The PDK used here is IHP SG13G2 with a modified .lib file: the timing, capacitance and power values were changed, while the .lef, .gds and wire RC files are unchanged. All results below are for the modified .lib, and differ from what the original PDK gives.

## src/rtl/rf_pkg.sv

```systemverilog
// rf_pkg: shared widths, FSM states and the operand bundle for the register-file port controller.
package rf_pkg;
    localparam int DATA_W = 32;
    localparam int ADDR_W = 5;
    localparam logic [DATA_W-1:0] ZERO_W = '0;
    typedef enum logic [1:0] {IDLE, WAIT, OUT} state_t;
    typedef struct packed {
        logic [DATA_W-1:0] a;
        logic [DATA_W-1:0] b;
        logic [DATA_W-1:0] c;
    } op_t;
endpackage

```

## src/rtl/rf_port_ctrl.sv

```systemverilog
// rf_port_ctrl: arbitrates writeback vs operand reads onto the regfile port and returns operands to issue.
// Optional RF_HOLD_BYPASS_EN: writebacks to captured source registers update held operands.
module rf_port_ctrl #(
    parameter int DATA_W = rf_pkg::DATA_W,
    parameter int ADDR_W = rf_pkg::ADDR_W,
    parameter int MAX_WB_STREAK = 4
) (
    input  logic              clk,
    input  logic              rst,
    input  logic              rd_req_valid,
    output logic              rd_req_ready,
    input  logic [ADDR_W-1:0] rd_rs1,
    input  logic [ADDR_W-1:0] rd_rs2,
    input  logic [ADDR_W-1:0] rd_rs3,
    input  logic              wb_valid,
    output logic              wb_ready,
    input  logic [ADDR_W-1:0] wb_addr,
    input  logic [DATA_W-1:0] wb_data,
    output logic              op_valid,
    input  logic              op_ready,
    output logic [DATA_W-1:0] op_a,
    output logic [DATA_W-1:0] op_b,
    output logic [DATA_W-1:0] op_c,
    output logic              rf_enable,
    output logic              rf_write,
    output logic              rf_read,
    output logic [ADDR_W-1:0] rf_raddr1,
    output logic [ADDR_W-1:0] rf_raddr2,
    output logic [ADDR_W-1:0] rf_waddr1,
    output logic [DATA_W-1:0] rf_din,
    input  logic [DATA_W-1:0] rf_dout1,
    input  logic [DATA_W-1:0] rf_dout2,
    input  logic [DATA_W-1:0] rf_dout3
);
    import rf_pkg::*;

    localparam int SW = $clog2(MAX_WB_STREAK + 1);

    state_t state, state_n;
    op_t op_q, op_n;
    logic [SW-1:0] streak;
    logic wb_block, wb_fire, rd_fire;
`ifdef RF_HOLD_BYPASS_EN
    logic [ADDR_W-1:0] rs1_q, rs2_q, rs3_q;
`endif

    // A read starved by MAX_WB_STREAK write wins gets the port for one cycle
    assign wb_block = state == IDLE && rd_req_valid && streak == SW'(MAX_WB_STREAK);
    assign wb_ready = !rst && !wb_block;
    assign wb_fire = wb_valid && wb_ready;
    assign rd_req_ready = !rst && state == IDLE && !wb_fire;
    assign rd_fire = rd_req_valid && rd_req_ready;

    assign rf_enable = wb_fire || rd_fire;
    assign rf_write = wb_fire;
    assign rf_read = rd_fire;
    assign rf_raddr1 = rd_fire ? rd_rs1 : '0;
    assign rf_raddr2 = rd_fire ? rd_rs2 : '0;
    assign rf_waddr1 = wb_fire ? wb_addr : rd_fire ? rd_rs3 : '0;
    assign rf_din = wb_fire ? wb_data : ZERO_W;

    assign op_valid = state == OUT;
    assign op_a = op_q.a;
    assign op_b = op_q.b;
    assign op_c = op_q.c;

    always_comb begin
        state_n = rd_fire ? WAIT : state == WAIT ? OUT : (state == OUT && op_ready) ? IDLE : state;
        op_n = state == WAIT ? {rf_dout1, rf_dout2, rf_dout3} : op_q;
`ifdef RF_HOLD_BYPASS_EN
        op_n.a = (wb_fire && state != IDLE && wb_addr == rs1_q) ? wb_data : op_n.a;
        op_n.b = (wb_fire && state != IDLE && wb_addr == rs2_q) ? wb_data : op_n.b;
        op_n.c = (wb_fire && state != IDLE && wb_addr == rs3_q) ? wb_data : op_n.c;
`endif
    end

    always_ff @(posedge clk or posedge rst) begin
        if (rst) begin
            state <= IDLE;
            op_q <= '0;
            streak <= '0;
        end else begin
            state <= state_n;
            op_q <= op_n;
            if (rd_fire || (state == IDLE && !rd_req_valid))
                streak <= '0;
            else if (state == IDLE && wb_fire && streak != SW'(MAX_WB_STREAK))
                streak <= streak + SW'(1);
        end
    end

`ifdef RF_HOLD_BYPASS_EN
    always_ff @(posedge clk or posedge rst) begin
        if (rst) begin
            rs1_q <= '0;
            rs2_q <= '0;
            rs3_q <= '0;
        end else if (rd_fire) begin
            rs1_q <= rd_rs1;
            rs2_q <= rd_rs2;
            rs3_q <= rd_rs3;
        end
    end
`endif
endmodule

```

## config.mk

```make
export PLATFORM = ihp-sg13g2
export DESIGN_NAME = rf_port_ctrl
export DESIGN_NICKNAME = d
export VERILOG_FILES = /design/src/rtl/rf_pkg.sv /design/src/rtl/rf_port_ctrl.sv
export SDC_FILE = /design/constraint.sdc
export NUM_CORES = 1
export LEC_CHECK = 0
export ABC_AREA = 0
export BUFFER_PORTS_ARGS = -buffer_cell sg13g2_buf_4
export CAP_MARGIN = 10
export CORE_MARGIN = 22
export CORE_UTILIZATION = 48
export DETAILED_ROUTE_END_ITERATION = 16
export GPL_TIMING_DRIVEN = 0
export LIB_FILES = /design/modified/sg13g2_stdcell_typ_1p20V_25C.lib
export PLACE_DENSITY = 0.95
export SLEW_MARGIN = 20
export SYNTH_ARGS = -nofsm -noshare
export SYNTH_HDL_FRONTEND = slang
export SYNTH_SLANG_ARGS = --single-unit
```

## constraint.sdc

```tcl
create_clock -name clk -period 5.8 [get_ports clk]
set_input_delay 0.58 -clock clk [delete_from_list [all_inputs] [get_ports clk]]
set_output_delay 0.58 -clock clk [all_outputs]
set_load 0.02 [all_outputs]
```

## ihp-sg13g2_excerpts/config.mk

```make
# Some lines of ihp-sg13g2/config.mk
# A value set with ?= is a default, which the design's own settings replace.
export DONT_USE_CELLS += \
sg13g2_lgcp_1 \
sg13g2_sighold \
sg13g2_slgcp_1 \
sg13g2_dfrbp_2
export MIN_ROUTING_LAYER    ?= Metal2
export MAX_ROUTING_LAYER    ?= Metal5
```

## ihp-sg13g2_excerpts/tech.lef

```lef
# Some lines of ihp-sg13g2/lef/sg13g2_tech.lef
LAYER Metal1
  TYPE ROUTING ;
  DIRECTION HORIZONTAL ;
  PITCH 0.42 ;
  WIDTH 0.16 ;
END Metal1
LAYER Metal2
  TYPE ROUTING ;
  DIRECTION VERTICAL ;
  PITCH 0.48 ;
  WIDTH 0.20 ;
END Metal2
LAYER Metal3
  TYPE ROUTING ;
  DIRECTION HORIZONTAL ;
  PITCH 0.42 ;
  WIDTH 0.20 ;
END Metal3
LAYER Metal4
  TYPE ROUTING ;
  DIRECTION VERTICAL ;
  PITCH 0.48 ;
  WIDTH 0.20 ;
END Metal4
LAYER Metal5
  TYPE ROUTING ;
  DIRECTION HORIZONTAL ;
  PITCH 0.42 ;
  WIDTH 0.20 ;
END Metal5
# Some lines of ihp-sg13g2/lef/sg13g2_stdcell.lef
SITE CoreSite
  CLASS CORE ;
  SIZE 0.48 BY 3.78 ;
END CoreSite
```

## ihp-sg13g2_excerpts/setRC.tcl

```tcl
# Some lines of ihp-sg13g2/setRC.tcl
# kohm/um and pF/um, for estimates until the routed wires are extracted.
set_layer_rc -layer Metal2 -resistance 2.53519E-03 -capacitance 1.69121E-04
set_layer_rc -layer Metal3 -resistance 1.54329E-03 -capacitance 1.82832E-04
set_layer_rc -layer Metal4 -resistance 6.31424E-04 -capacitance 1.66454E-04
set_layer_rc -layer Metal5 -resistance 6.84051E-04 -capacitance 8.57431E-05
set_wire_rc -signal -resistance 2.07259E-03 -capacitance 1.73072E-04
set_wire_rc -clock -resistance 2.48603E-03 -capacitance 1.44812E-04
```

## ihp-sg13g2_excerpts/modified/cells.lib

```liberty
/* modified .lib: these are not the original PDK's values */
/* Excerpt of the modified library that the flow read. It holds, for a selection of cell families,
   the type with the most total area after synthesis of the first run. Some cells of the worst setup
   path after synthesis of the first run are included. Delay tables are given for some arcs of that
   path, cut to the rows and columns near its slews and loads. Of an arc's conditions, only those
   that set its delay on the path are kept. Further tables are examples, with their first few index
   points only. Other cells, attributes and tables are omitted. */
/* /design/modified/sg13g2_stdcell_typ_1p20V_25C.lib (modified) */
library (sg13g2_stdcell_typ_1p20V_25C) {
  delay_model : table_lookup;
  capacitive_load_unit (1,pf);
  leakage_power_unit : "1pW";
  time_unit : "1ns";
  voltage_unit : "1V";
  input_threshold_pct_fall : 50;
  input_threshold_pct_rise : 50;
  nom_voltage : 1.2;
  output_threshold_pct_fall : 50;
  output_threshold_pct_rise : 50;
  slew_lower_threshold_pct_fall : 20;
  slew_lower_threshold_pct_rise : 20;
  slew_upper_threshold_pct_fall : 80;
  slew_upper_threshold_pct_rise : 80;
  power_lut_template (POWER_7x7ds1) {
    variable_1 : input_transition_time;
    variable_2 : total_output_net_capacitance;
  }
  lu_table_template (TIMING_DELAY_7x7ds1) {
    variable_1 : input_net_transition;
    variable_2 : total_output_net_capacitance;
  }
  power_lut_template (passive_POWER_7x1ds1) {
    variable_1 : input_transition_time;
  }
  cell (sg13g2_a21o_1) {
    area : 12.7008;
    cell_leakage_power : 136.135;
    pin (X) {
      direction : "output";
      function : "((A1*A2)+B1)";
      timing () {
        related_pin : "A1";
        timing_sense : positive_unate;
        timing_type : combinational;
        cell_rise (TIMING_DELAY_7x7ds1) {
          index_1 ("0.0186, 0.0966");
          index_2 ("0.001, 0.0234");
          values ( \
            "0.067038, 0.125712", \
            "0.0968137, 0.155591" \
          );
        }
      }
    }
    pin (A1) {
      direction : "input";
      capacitance : 0.00228277;
    }
    pin (A2) {
      direction : "input";
      capacitance : 0.00235817;
    }
    pin (B1) {
      direction : "input";
      capacitance : 0.00221057;
    }
  }
  cell (sg13g2_and2_1) {
    area : 9.072;
    cell_leakage_power : 144.491;
    pin (X) {
      direction : "output";
      function : "(A*B)";
      timing () {
        related_pin : "B";
        timing_sense : positive_unate;
        timing_type : combinational;
        cell_rise (TIMING_DELAY_7x7ds1) {
          index_1 ("0.0186, 0.0966, 0.174");
          index_2 ("0.001, 0.0234");
          values ( \
            "0.0928324, 0.183016", \
            "0.133334, 0.224552", \
            "0.160947, 0.253734" \
          );
        }
      }
      internal_power () {
        related_pin : "B";
        rise_power (POWER_7x7ds1) {
          index_1 ("0.0186, 0.0966, 0.174");
          index_2 ("0.001, 0.0234");
          values ( \
            "0.0120783, 0.0127004", \
            "0.0116973, 0.0122542", \
            "0.0116279, 0.0120921" \
          );
        }
      }
    }
    pin (A) {
      direction : "input";
      capacitance : 0.0020849;
    }
    pin (B) {
      direction : "input";
      capacitance : 0.00207962;
    }
  }
  cell (sg13g2_buf_4) {
    area : 14.5152;
    cell_leakage_power : 360.969;
    pin (X) {
      direction : "output";
      function : "A";
      timing () {
        related_pin : "A";
        timing_sense : positive_unate;
        timing_type : combinational;
        cell_rise (TIMING_DELAY_7x7ds1) {
          index_1 ("0.0186, 0.0966, 0.174");
          index_2 ("0.001, 0.0936");
          values ( \
            "0.0595247, 0.123036", \
            "0.0945521, 0.159057", \
            "0.119338, 0.185921" \
          );
        }
      }
    }
    pin (A) {
      direction : "input";
      capacitance : 0.00388726;
    }
  }
  cell (sg13g2_dfrbpq_1) {
    area : 48.9888;
    cell_leakage_power : 689.197;
    pin (Q) {
      direction : "output";
      function : "IQ";
      timing () {
        related_pin : "CLK";
        timing_sense : non_unate;
        timing_type : rising_edge;
        cell_rise (TIMING_DELAY_7x7ds1) {
          index_1 ("0.0186, 0.0966");
          index_2 ("0.001, 0.0234, 0.039");
          values ( \
            "0.154749, 0.21934, 0.262223", \
            "0.191944, 0.257105, 0.300103" \
          );
        }
      }
    }
    pin (CLK) {
      direction : "input";
      capacitance : 0.00279738;
      internal_power () {
        rise_power (passive_POWER_7x1ds1) {
          index_1 ("0.0186, 0.0966, 0.174");
          values ( \
            "0.00927931, 0.00895482, 0.008977" \
          );
        }
      }
    }
    pin (D) {
      direction : "input";
      capacitance : 0.00143382;
    }
    pin (RESET_B) {
      direction : "input";
      capacitance : 0.00513753;
    }
    ff (IQ,IQN) {
      clear : "RESET_B'";
      clocked_on : "CLK";
      next_state : "D";
    }
  }
  cell (sg13g2_inv_1) {
    area : 5.4432;
    cell_leakage_power : 66.7834;
    pin (Y) {
      direction : "output";
      function : "!(A)";
      timing () {
        related_pin : "A";
        timing_sense : negative_unate;
        timing_type : combinational;
        cell_rise (TIMING_DELAY_7x7ds1) {
          index_1 ("0.0186, 0.0966");
          index_2 ("0.18, 0.3");
          values ( \
            "0.430084, 0.705078", \
            "0.467745, 0.742195" \
          );
        }
      }
    }
    pin (A) {
      direction : "input";
      capacitance : 0.00335492;
    }
  }
  cell (sg13g2_mux2_1) {
    area : 18.144;
    cell_leakage_power : 172.437;
    pin (X) {
      direction : "output";
      function : "(!S*A0)+(S*A1)";
      timing () {
        related_pin : "A0";
        timing_sense : positive_unate;
        timing_type : combinational;
        cell_rise (TIMING_DELAY_7x7ds1) {
          index_1 ("0.0186, 0.0966, 0.174");
          index_2 ("0.001, 0.0234, 0.039");
          values ( \
            "0.109645, 0.207655, 0.269261", \
            "0.158932, 0.257404, 0.319144", \
            "0.192472, 0.292183, 0.354121" \
          );
        }
      }
      internal_power () {
        related_pin : "S";
        rise_power (POWER_7x7ds1) {
          index_1 ("0.0186, 0.0966, 0.174");
          index_2 ("0.001, 0.0234");
          values ( \
            "0.00862293, 0.0089845", \
            "0.00853616, 0.00887939", \
            "0.00850652, 0.00878249" \
          );
        }
      }
    }
    pin (A0) {
      direction : "input";
      capacitance : 0.00264152;
    }
    pin (A1) {
      direction : "input";
      capacitance : 0.00274038;
    }
    pin (S) {
      direction : "input";
      capacitance : 0.00479779;
    }
  }
  cell (sg13g2_nand3b_1) {
    area : 12.7008;
    cell_leakage_power : 143.941;
    pin (Y) {
      direction : "output";
      function : "!(!A_N*B*C)";
      timing () {
        related_pin : "A_N";
        timing_sense : positive_unate;
        timing_type : combinational;
        cell_rise (TIMING_DELAY_7x7ds1) {
          index_1 ("0.0186, 0.0966, 0.174");
          index_2 ("0.001, 0.0234");
          values ( \
            "0.0510643, 0.111135", \
            "0.0821627, 0.142822", \
            "0.101912, 0.162983" \
          );
        }
      }
    }
    pin (A_N) {
      direction : "input";
      capacitance : 0.00177805;
    }
    pin (B) {
      direction : "input";
      capacitance : 0.00237847;
    }
    pin (C) {
      direction : "input";
      capacitance : 0.00239187;
    }
  }
  cell (sg13g2_nor2_2) {
    area : 10.8864;
    pin (Y) {
      direction : "output";
      function : "!(A+B)";
      timing () {
        related_pin : "B";
        timing_sense : negative_unate;
        timing_type : combinational;
        cell_rise (TIMING_DELAY_7x7ds1) {
          index_1 ("0.3294, 0.6408");
          index_2 ("0.001, 0.0234, 0.039");
          values ( \
            "0.0721849, 0.192697, 0.250686", \
            "0.0902608, 0.250529, 0.326109" \
          );
        }
      }
    }
    pin (A) {
      direction : "input";
      capacitance : 0.00452659;
    }
    pin (B) {
      direction : "input";
      capacitance : 0.00437137;
    }
  }
  cell (sg13g2_nor3_1) {
    area : 9.072;
    cell_leakage_power : 117.904;
    pin (Y) {
      direction : "output";
      function : "!(A+B+C)";
    }
    pin (A) {
      direction : "input";
      capacitance : 0.00234856;
    }
    pin (B) {
      direction : "input";
      capacitance : 0.00235736;
    }
    pin (C) {
      direction : "input";
      capacitance : 0.00226103;
    }
  }
  cell (sg13g2_o21ai_1) {
    area : 9.072;
    cell_leakage_power : 140.57;
    pin (Y) {
      direction : "output";
      function : "!((A1+A2)*B1)";
      timing () {
        related_pin : "B1";
        timing_sense : negative_unate;
        timing_type : combinational;
        when : "(!A1 * A2)";
        cell_fall (TIMING_DELAY_7x7ds1) {
          index_1 ("0.6408, 1.263, 2.5074");
          index_2 ("0.001, 0.0234");
          values ( \
            "0.0833294, 0.286683", \
            "0.102579, 0.377531", \
            "0.122805, 0.491205" \
          );
        }
      }
    }
    pin (A1) {
      direction : "input";
      capacitance : 0.00380985;
    }
    pin (A2) {
      direction : "input";
      capacitance : 0.00377488;
    }
    pin (B1) {
      direction : "input";
      capacitance : 0.00362688;
    }
  }
  cell (sg13g2_or3_1) {
    area : 12.7008;
    cell_leakage_power : 98.7576;
    pin (X) {
      direction : "output";
      function : "(A+B+C)";
      timing () {
        related_pin : "A";
        timing_sense : positive_unate;
        timing_type : combinational;
        cell_rise (TIMING_DELAY_7x7ds1) {
          index_1 ("0.0186, 0.0966, 0.174");
          index_2 ("0.001, 0.0234, 0.039");
          values ( \
            "0.0626197, 0.128231, 0.17063", \
            "0.102279, 0.168273, 0.210633", \
            "0.129242, 0.196295, 0.238618" \
          );
        }
      }
    }
    pin (A) {
      direction : "input";
      capacitance : 0.00246452;
    }
    pin (B) {
      direction : "input";
      capacitance : 0.00240125;
    }
    pin (C) {
      direction : "input";
      capacitance : 0.00228293;
    }
  }
  cell (sg13g2_xor2_1) {
    area : 14.5152;
    cell_leakage_power : 133.068;
    pin (X) {
      direction : "output";
      function : "(A^B)";
      timing () {
        related_pin : "A";
        timing_sense : non_unate;
        timing_type : combinational;
        cell_rise (TIMING_DELAY_7x7ds1) {
          index_1 ("0.0186, 0.0966, 0.174");
          index_2 ("0.001, 0.0234");
          values ( \
            "0.0681224, 0.221174", \
            "0.101314, 0.25957", \
            "0.121626, 0.291891" \
          );
        }
      }
    }
    pin (A) {
      direction : "input";
      capacitance : 0.00453876;
    }
    pin (B) {
      direction : "input";
      capacitance : 0.00405713;
    }
  }
}
```

The following results are with the modified .lib, not the original.
## Cells and area after synthesis of the first run, for the excerpt's cell types

Instances and area:

| cell | number | area of all instances (um^2) |
|---|---|---|
| dfrbpq_1 | 101 | 4947.9 |
| mux2_1 | 96 | 1741.8 |
| and2_1 | 42 | 381.0 |
| buf_4 | 8 | 116.1 |
| a21o_1 | 7 | 88.9 |
| nor3_1 | 7 | 63.5 |
| inv_1 | 11 | 59.9 |
| o21ai_1 | 4 | 36.3 |
| xor2_1 | 2 | 29.0 |
| nand3b_1 | 1 | 12.7 |
| or3_1 | 1 | 12.7 |
| nor2_2 | 1 | 10.9 |
| other types (12) | 23 | 234.1 |
| all cells | 304 | 7734.8 |

## Cell delays on the worst setup path before layout of the first run

No wires, ideal clock.

- Path kind: input to output
- Arrival at the input port: 0.5800 ns

Arc by arc:

| cell | arc | transitions | slew at the input (ns) | fanout | load capacitance (pF) | arc delay (ns) |
|---|---|---|---|---|---|---|
| inv_1 | A->Y | fall->rise | 0.0000 | 103 | 0.5261 | 1.2146 |
| o21ai_1 | B1->Y | rise->fall | 1.7597 | 7 | 0.0186 | 0.3554 |
| nor2_2 | B->Y | fall->rise | 0.3350 | 8 | 0.0228 | 0.1904 |
| buf_4 | A->X | rise->rise | 0.1598 | 10 | 0.0395 | 0.1423 |
| and2_1 | B->X | rise->rise | 0.0510 | 1 | 0.0200 | 0.1865 |

- Arrival time: 2.6691 ns
- Data required time: 5.2200 ns
- Path slack: 2.5509 ns

The following results are with the modified .lib, not the original.
==> run_results.csv, run 1 <==
group,metric,value,unit
run_status,status,"complete, but fails checks",
run_status,violations,"fanout limit",
place,pre_cts_slack,3.18,ns
synth,ys_types,24,
job,drv_cap,0,
worst_setup_path,cp_top_family,"buffers and inverters",
sta,finalHoldViolations,0,
worst_setup_path,reg2reg_depth,7,
worst_setup_path,r2r_start,"state[0]",
sta,fmax,0.381,GHz
sta,drv_fanout,1,
worst_setup_path,slowest_delay,0.21,ns
worst_setup_path,crit_fanout,8,
clock_tree,cts_resized,0,
sta,timing.final.ws_setup,3.17,ns
floorplanning,die_x,171,um
finish,n_fill_cell,534,
clock_tree,cts_sinks,101,
synth,syn-num-nets,457,
grt,grt_usage,11.3,%
worst_setup_path,cp-start-kind,"input pin",
floorplanning,num_rows,33,
worst_setup_path,cp-end-kind,"output port",
routing,ant_nets,0,
clock_tree,hold_buffers,0,
clock_tree,clkTransAtPathRegs,0.03,ns
sta,clock-skew-final,0.00369,ns
grt,gr-total-overflow,0,
synth,synth_compound_area_share,1.92,%
finish,multi_input_area,2520,um^2
hold_path,hold_path_end,"state[1]",
finish,seqCellArea,4950,um^2
clock_tree,root_buffer,"buf_4",
place,gp_congestion,0.666,
finish,stdcell_count,665,
worst_setup_path,crit_path_top_delay_cell,"buf_1",
clock_tree,clockBufferDepth,2,
clock_tree,cts_setup_buffers,0,
routing,wl,24800,um
synth,synth_seq_cells,101,
power,peakVddDrop,2.65,mV
floorplanning,nWellTaps,0,
routing,metal3_length,10600,um
sta,fin_tns_setup,0,ns
floorplanning,start_util,48.9,%
sta,min_period,2.63,ns
floorplanning,pin_count,302,
worst_setup_path,worst-setup-path-type,"in -> out",
worst_setup_path,crit_path_cell_trace,"buf_4, inv_1, buf_1, buf_1, buf_1, o21ai_1, nor2_2, buf_4, buf_1, and2_1, buf_4",
place,dp_hpwl,21400,um
power,power_density,208,nW/um^2
synth,synthesis.area,7730,um^2
clock_tree,clock_latency,0.28,ns
clock_tree,cts_tree,"done",
routing,first_iter_violations,177,
power,p_leak,0.317,uW
grt,grt_pass1_wl,34700,um
sta,rsz0062_at_grt,"no",
routing,route.detailed.drc,0,
grt,grt_max_degree,17,
worst_setup_path,path_buf_inv,8,
sta,timing.slew.headroom,89.3,%
finish,final_common_cell,"buf_4",
floorplanning,die_h,171,um
worst_setup_path,reg2reg_slack,4.32,ns
clock_tree,htree_num_levels,4,
synth,synth_mux_area_share,22.5,%
sta,whs,0.359,ns
sta,tightest_slew,0.267,ns
worst_setup_path,rr_endpoint,"op_c[25]",
routing,wl_per_cell,37.3,um
synth,synth.avg_cell_area,25.4,um^2
worst_setup_path,cp.arrival,2.05,ns
synth,yosysWarnings,1,
clock_tree,cts_buffers,17,
synth,synth-simple-area-share,7.81,%
sta,slew_viol_final,0,
routing,via_count,3645,
finish,layout_common_cells,"buf_4, dfrbpq_1, mux2_1",
hold_path,worstHoldPathCells,1,
routing,vias_per_cell,5.48,
worst_setup_path,worst_path_most_repeated_cell,"buf_1",
place,portBuffers,301,
synth,synth_xor_area_share,0.375,%
hold_path,hold_path_class,"reg -> reg",
routing,dr.pass1.iters,4,
synth,synth_comb_area_leader,"multiplexers",
sta,final.period_utilization,45.3,%
synth,synth-seq-area-share,64.0,%
floorplanning,core_area,15800,um^2
sta,setup_violations,0,
hold_path,holdCritStartpoint,"state[0]",
finish,num-nets-final,809,
finish,drive_gt1_share,52.0,%
grt,antenna_found_initial,0,
finish,area_growth,65.8,%
worst_setup_path,crit_required,5.22,ns
grt,grt_pass1_vias,3915,
routing,wl_metal2,13700,um
place,placedCellCount,637,
synth,syn_inst,304,
floorplanning,die_area,29200,um^2
finish,diodes,0,
routing,wl_metal4,417,um
==> cells by family after synthesis <==
group | after synthesis
DFF | 101
AOI/OAI and AO/OA | 13
muxes | 96
xor gates and xnor gates | 2
buffers and inverters | 27
and+or+nand+nor | 65
==> how the worst max path moves through the flow <==
stage	start	cells past startpoint	endpoint	slack, ns
after detailed placement	rst	11	rf_din[21]	3.18
after global placement	rst	7	rf_din[21]	1.91
after global routing	rst	11	rf_din[21]	3.06
final	rst	11	rf_din[21]	3.17
after CTS	rst	11	rf_din[21]	3.18
after floorplan	rst	5	rf_din[20]	2.55
==> power by group <==
group          switching, uW  internal [uW]
clock                    179            319
combinational            364            575
sequential               115           1110
==> per-stage QoR <==
step | power [uW] | util [%] | instance area (um^2)
2_1_floorplan | 1550 | - | 7730
3_3_place_gp | 2140 | 76.6 | 12100
3_5_place_dp | 2180 | 78.0 | 12300
4_1_cts | 2680 | 81.2 | 12800
5_1_grt | 2750 | 81.2 | 12800
6_report | 2660 | 81.2 | 12800
==> layout make-up <==
class | count | share of cell area, %
sequential | 101 | 38.6
multi-input combinational | 176 | 19.7
inverter | 11 | 0.467
timing repair buffer | 333 | 35.9
buffer | 16 | 1.58
clock buffer | 28 | 3.83
==> per-layer routing <==
metal   part of all wire, %  GRT usage (%)  vias up
Metal2                   55           29.8     1721
Metal5                 0.20              0        -
Metal3                   43           17.0       83
Metal1                    -              -     1839
Metal4                  1.7              0        2
==> registers in the layout, indices dropped and copies added (netlist names) <==
signal,count
state,2
op_a,32
op_b,32
op_c,32
streak,3
==> worst reg2reg max path, stage delays in order, from the launching register on <==
cell and delay, ns:
dfrbpq_1 0.25, nor2b_1 0.13, buf_2 0.11, buf_2 0.09, buf_1 0.17, buf_4 0.14, buf_1 0.18, mux2_1 0.30
==> synth_stat cells, drive strengths merged <==
master / n / area [um^2]
a21o: 7 / 88.9
inv: 11 / 59.9
xor2: 2 / 29.0
o21ai: 4 / 36.3
mux2: 96 / 1740
buf: 16 / 203
nand2b: 1 / 9.07
or3: 1 / 12.7
nor2: 4 / 32.7
nor3: 7 / 63.5
nand3: 1 / 9.07
or2: 1 / 9.07
nor2b: 4 / 36.3
and4: 1 / 14.5
and2: 42 / 381
and3: 1 / 12.7
a221oi: 1 / 14.5
dfrbpq: 101 / 4950
a21oi: 1 / 9.07
nand3b: 1 / 12.7
nand4: 1 / 10.9
Note: power is estimated with default switching activity, not from simulation.
==> run 2, diff against run 1 <==
--- a/config.mk
+++ b/config.mk
@@ -9,11 +9,11 @@
 export BUFFER_PORTS_ARGS = -buffer_cell sg13g2_buf_4
 export CAP_MARGIN = 10
 export CORE_MARGIN = 22
-export CORE_UTILIZATION = 48
+export CORE_UTILIZATION = 44
 export DETAILED_ROUTE_END_ITERATION = 16
 export GPL_TIMING_DRIVEN = 0
 export LIB_FILES = /design/modified/sg13g2_stdcell_typ_1p20V_25C.lib
-export PLACE_DENSITY = 0.95
+export PLACE_DENSITY = 0.93
 export SLEW_MARGIN = 20
 export SYNTH_ARGS = -nofsm -noshare
 export SYNTH_HDL_FRONTEND = slang
==> constraint.sdc (replaced) <==
create_clock -name clk -period 2.51 [get_ports clk]
set_input_delay 0.251 -clock clk [delete_from_list [all_inputs] [get_ports clk]]
set_output_delay 0.251 -clock clk [all_outputs]
set_load 0.02 [all_outputs]
The following results are with the modified .lib, not the original.
==> run_results.csv, run 2 (same netlist as run 1, synthesis figures left out) <==
group,metric,value,unit
place,portBuffers,301,
clock_tree,cts_buffers,17,
finish,layout_common_cells,"buf_4, dfrbpq_1, mux2_1",
finish,area_growth,66.0,%
floorplanning,die_x,177,um
grt,grt_usage,10.4,%
routing,route.detailed.drc,0,
worst_setup_path,cp-startpoint,"state[0]",
hold_path,holdCritStartpoint,"rd_req_valid",
floorplanning,die_h,177,um
grt,antenna_found_initial,0,
clock_tree,hold_buffers,0,
sta,setup_violations,0,
finish,drive_gt1_share,52.1,%
power,comb_power_share,35.2,%
sta,slew_viol_final,0,
finish,n_fill_cell,646,
floorplanning,nWellTaps,0,
clock_tree,htree_num_levels,4,
clock_tree,root_buffer,"buf_4",
floorplanning,num_rows,34,
routing,wl_per_cell,36.2,um
sta,finalHoldViolations,0,
sta,clock-skew-final,0.00485,ns
finish,post-route-util,75.4,%
power,p_switching,1480,uW
floorplanning,start_util,45.4,%
routing,via_count,3544,
clock_tree,cts_tree,"done",
sta,fmax,0.520,GHz
worst_setup_path,cp.arrival,1.67,ns
sta,final.period_utilization,76.6,%
clock_tree,clockBufferDepth,2,
grt,grt_max_degree,17,
sta,rsz0062_at_grt,"no",
run_status,violations,"fanout limit",
power,total_power,6120,uW
worst_setup_path,cp-end-kind,"output port",
grt,gr-total-overflow,0,
sta,timing.slew.headroom,89.2,%
place,placedCellCount,638,
worst_setup_path,crit_required,2.26,ns
power,p_leak,0.369,uW
power,peakVddDrop,6.40,mV
worst_setup_path,cp-start-kind,"flop",
run_status,status,"complete, but fails checks",
routing,vias_per_cell,5.32,
sta,tightest_slew,0.272,ns
power,seq_power_share,46.1,%
floorplanning,pin_count,302,
routing,ant_nets,0,
routing,wl,24100,um
grt,grt_pass1_wl,34100,um
clock_tree,clock_latency,0.29,ns
routing,first_iter_violations,130,
finish,num-nets-final,810,
finish,final_common_cell,"buf_4",
power,clkPwrFrac,18.7,%
finish,diodes,0,
clock_tree,cts_setup_buffers,0,
sta,drv_fanout,1,
worst_setup_path,worst-setup-path-type,"reg -> out",
power,p_int,4640,uW
place,dp_hpwl,21100,um
floorplanning,die_area,31200,um^2
hold_path,hold_path_class,"in -> reg",
place,gp_congestion,0.679,
sta,whs,0.146,ns
clock_tree,clkTransAtPathRegs,0.03,ns
power,swShare,24.2,%
job,drv_cap,0,
worst_setup_path,crit_fanout,8,
floorplanning,core_area,17000,um^2
clock_tree,cts_sinks,101,
sta,fin_tns_setup,0,ns
grt,grt_pass1_vias,4017,
clock_tree,cts_resized,0,
worst_setup_path,r2r_start,"state[0]",
power,power_density,476,nW/um^2
routing,dr.pass1.iters,4,
worst_setup_path,reg2reg_slack,1.07,ns
sta,min_period,1.92,ns
finish,stdcell_count,666,
-- run 2: cell count changes in the layout (fill, tap and decap cells not counted) --
cell and change:
inv_2 +1, buf_1 +1, inv_1 -1
-- run 2: worst max-delay path: stages (launching register included) --
cell and delay (ns):
dfrbpq_1 0.22, nor3_1 0.25, and3_1 0.26, buf_4 0.09
buf_1 0.13, buf_8 0.09, buf_1 0.12, and2_1 0.16
buf_4 0.09
-- run 2: worst paths after layout --
check / endpoint / cells after the start
max: rf_raddr2[3] / 8
min: streak[0] / 3
max reg2reg: op_c[29] / 7
min reg2reg: state[1] / 1
max in group asynchronous: op_b[5] / 6
min in group asynchronous: op_c[24] / 4
-- run 2: through the flow --
stage          area [um^2]  setup slack, ns
6_report             12800            0.589
5_1_grt              12800            0.414
4_1_cts              12800            0.549
3_5_place_dp         12300            0.552
3_3_place_gp         12100            0.173
2_1_floorplan         7740            0.639
-- run 2: area by class of cell --
type                       instances  area (um^2)  share of cell area [%]
buffer                            16          203                    1.58
timing repair buffer             334         4610                    35.9
inverter                          11         61.7                   0.481
multi-input combinational        176         2520                    19.7
sequential                       101         4950                    38.5
clock buffer                      28          492                    3.83
-- run 2: metal layers --
metal / track usage (%) / wire, um / vias up
Metal2: 25.4 / 12200 / 1663
Metal1: - / - / 1842
Metal4: 0.0730 / 327 / 0
Metal5: 0 / 0 / -
Metal3: 17.0 / 11600 / 39
-- run 2: power by group through the flow --
stage	clock network [uW]	registers (uW)	logic [uW]
floorplan	0	3130	450
global placement	0	2810	2130
detailed placement	0	2830	2180
CTS	1160	2830	2190
global route	1220	2880	2260
finish	1140	2820	2150
==> run 3, diff against run 2 <==
--- a/config.mk
+++ b/config.mk
@@ -9,11 +9,11 @@
 export BUFFER_PORTS_ARGS = -buffer_cell sg13g2_buf_4
 export CAP_MARGIN = 10
 export CORE_MARGIN = 22
-export CORE_UTILIZATION = 44
+export CORE_UTILIZATION = 40
 export DETAILED_ROUTE_END_ITERATION = 16
 export GPL_TIMING_DRIVEN = 0
 export LIB_FILES = /design/modified/sg13g2_stdcell_typ_1p20V_25C.lib
-export PLACE_DENSITY = 0.93
+export PLACE_DENSITY = 0.89
 export SLEW_MARGIN = 20
 export SYNTH_ARGS = -nofsm -noshare
 export SYNTH_HDL_FRONTEND = slang
==> constraint.sdc (replaced) <==
create_clock -name clk -period 1.7 [get_ports clk]
set_input_delay 0.17 -clock clk [delete_from_list [all_inputs] [get_ports clk]]
set_output_delay 0.17 -clock clk [all_outputs]
set_load 0.02 [all_outputs]
The following results are with the modified .lib, not the original.
==> run_results.csv, run 3 (same netlist as run 1, synthesis figures left out) <==
group,metric,value,unit
run_status,status,"complete, but fails checks",
run_status,violations,"fanout limit",
worst_setup_path,rr_endpoint,"op_c[29]",
routing,dr.pass1.iters,4,
worst_setup_path,crit_fanout,8,
worst_setup_path,reg2reg_depth,7,
worst_setup_path,worst-setup-path-type,"reg -> out",
worst_setup_path,cp_top_family,"simple AND/OR/NAND/NOR gates",
grt,gr-usage-metal3,15.0,%
finish,design_area,13200,um^2
clock_tree,cts_sinks,101,
sta,setup_violations,0,
place,dp_hpwl,20100,um
finish,layout_common_cells,"buf_4, dfrbpq_1, mux2_1",
worst_setup_path,path_buf_inv,5,
grt,antenna_found_initial,0,
clock_tree,cts_tree,"done",
grt,gr-total-overflow,0,
clock_tree,cts_buffers,17,
place,postPlaceCellArea,12300,um^2
worst_setup_path,reg2reg_slack,0.21,ns
worst_setup_path,crit_path_top_delay_cell,"dfrbpq_1",
hold_path,hold_path_class,"in -> reg",
sta,final.period_utilization,91.7,%
floorplanning,die_area,33500,um^2
hold_path,hold_path_end,"streak[0]",
place,gp_congestion,0.650,
routing,wl_per_cell,35.2,um
worst_setup_path,cp-end-kind,"output port",
sta,clock-skew-final,0.00429,ns
finish,diodes,0,
floorplanning,pin_count,302,
sta,tightest_slew,0.217,ns
finish,area_growth,71.0,%
finish,drive_gt1_share,52.4,%
clock_tree,clockBufferDepth,2,
grt,metal4_usage,0,%
sta,fmax,0.641,GHz
floorplanning,die_h,183,um
power,p_leak,0.441,uW
place,placedCellCount,638,
job,drv_cap,0,
sta,finalHoldViolations,0,
clock_tree,hold_buffers,0,
finish,num-nets-final,812,
finish,final_common_cell,"buf_4",
floorplanning,core_area,18900,um^2
clock_tree,clkTransAtPathRegs,0.02,ns
grt,grt_max_degree,17,
routing,first_iter_violations,131,
routing,via_count,3494,
sta,slew_viol_final,0,
floorplanning,num_rows,36,
power,power_density,761,nW/um^2
sta,min_period,1.56,ns
hold_path,worstHoldPathCells,3,
routing,route.detailed.drc,0,
worst_setup_path,r2r_start,"state[0]",
floorplanning,die_x,183,um
sta,drv_fanout,1,
grt,grt_pass1_vias,3960,
clock_tree,clock_latency,0.24,ns
clock_tree,htree_num_levels,4,
hold_path,holdCritStartpoint,"rd_req_valid",
floorplanning,nWellTaps,0,
grt,grt_pass1_wl,34000,um
place,portBuffers,301,
grt,grt_usage,9.51,%
sta,rsz0062_at_grt,"no",
worst_setup_path,cp.arrival,1.39,ns
routing,wl,23500,um
sta,fin_tns_setup,0,ns
worst_setup_path,crit_path_cell_trace,"nand2b_1, o21ai_1, and3_1, buf_4, buf_2, buf_8, buf_2, and2_1, buf_4",
grt,grt-busiest-layer,"Metal2",
power,peakVddDrop,4.90,mV
sta,timing.slew.headroom,91.3,%
grt,use_metal2,24.1,%
finish,stdcell_count,668,
floorplanning,start_util,41.0,%
worst_setup_path,crit_required,1.53,ns
worst_setup_path,slowest_delay,0.20,ns
clock_tree,root_buffer,"buf_8",
routing,ant_nets,0,
worst_setup_path,cp-start-kind,"flop",
routing,vias_per_cell,5.23,
## run 3: how the worst max path moves through the flow
stage,end,slack [ns],from,depth (start not counted)
final,rf_raddr2[3],0.14,streak[1],9
after global routing,rf_raddr2[3],0.009,streak[1],9
after CTS,rf_raddr2[3],0.01,streak[1],9
after detailed placement,rf_din[25],0.11,rst,10
after global placement,rf_din[25],0.02,rst,7
after floorplan,rf_din[20],0.38,rst,5
## run 3: power breakdown
group,switching (uW),total (uW),internal [uW]
clock network,707,2710,2000
logic,1230,3190,1970
registers,370,4170,3800
total,2300,10100,7760
## run 3: metrics by stage
stage	hold slack (ns)	total power, uW	utilization, %	setup WS [ns]
floorplan	0.278	5290	-	0.377
global placement	0.322	7290	64.1	0.0246
detailed placement	0.340	7390	65.4	0.105
CTS	0.0931	10200	70.0	0.0119
global route	0.101	10400	70.1	0.00948
finish	0.105	10100	70.1	0.141
## run 3: repair_timing
item | in CTS | in global routing
resized for setup | 1 | 2
pin swaps | 0 | 4
setup buffers | 0 | 2
endpoints found under the setup margin | 6 | 31
## run 3: per-layer routing
layer | routed length [um] | share of wire (%)
Metal2 | 12900 | 55
Metal3 | 10400 | 44
Metal5 | 0 | 0
Metal4 | 165 | 0.70
## run 3: final cells by class
class	count	area, um^2
Timing Repair Buffer	336	4630
Buffer	16	203
Sequential cell	101	4950
Fill cell	783	5650
Inverter	11	65.3
Multi-Input combinational cell	176	2530
Clock buffer	28	849
## run 3: tightest hold or removal path, cell delays in order
cell     delay, ns
buf_4         0.05
inv_1         0.04
o21ai_1       0.05
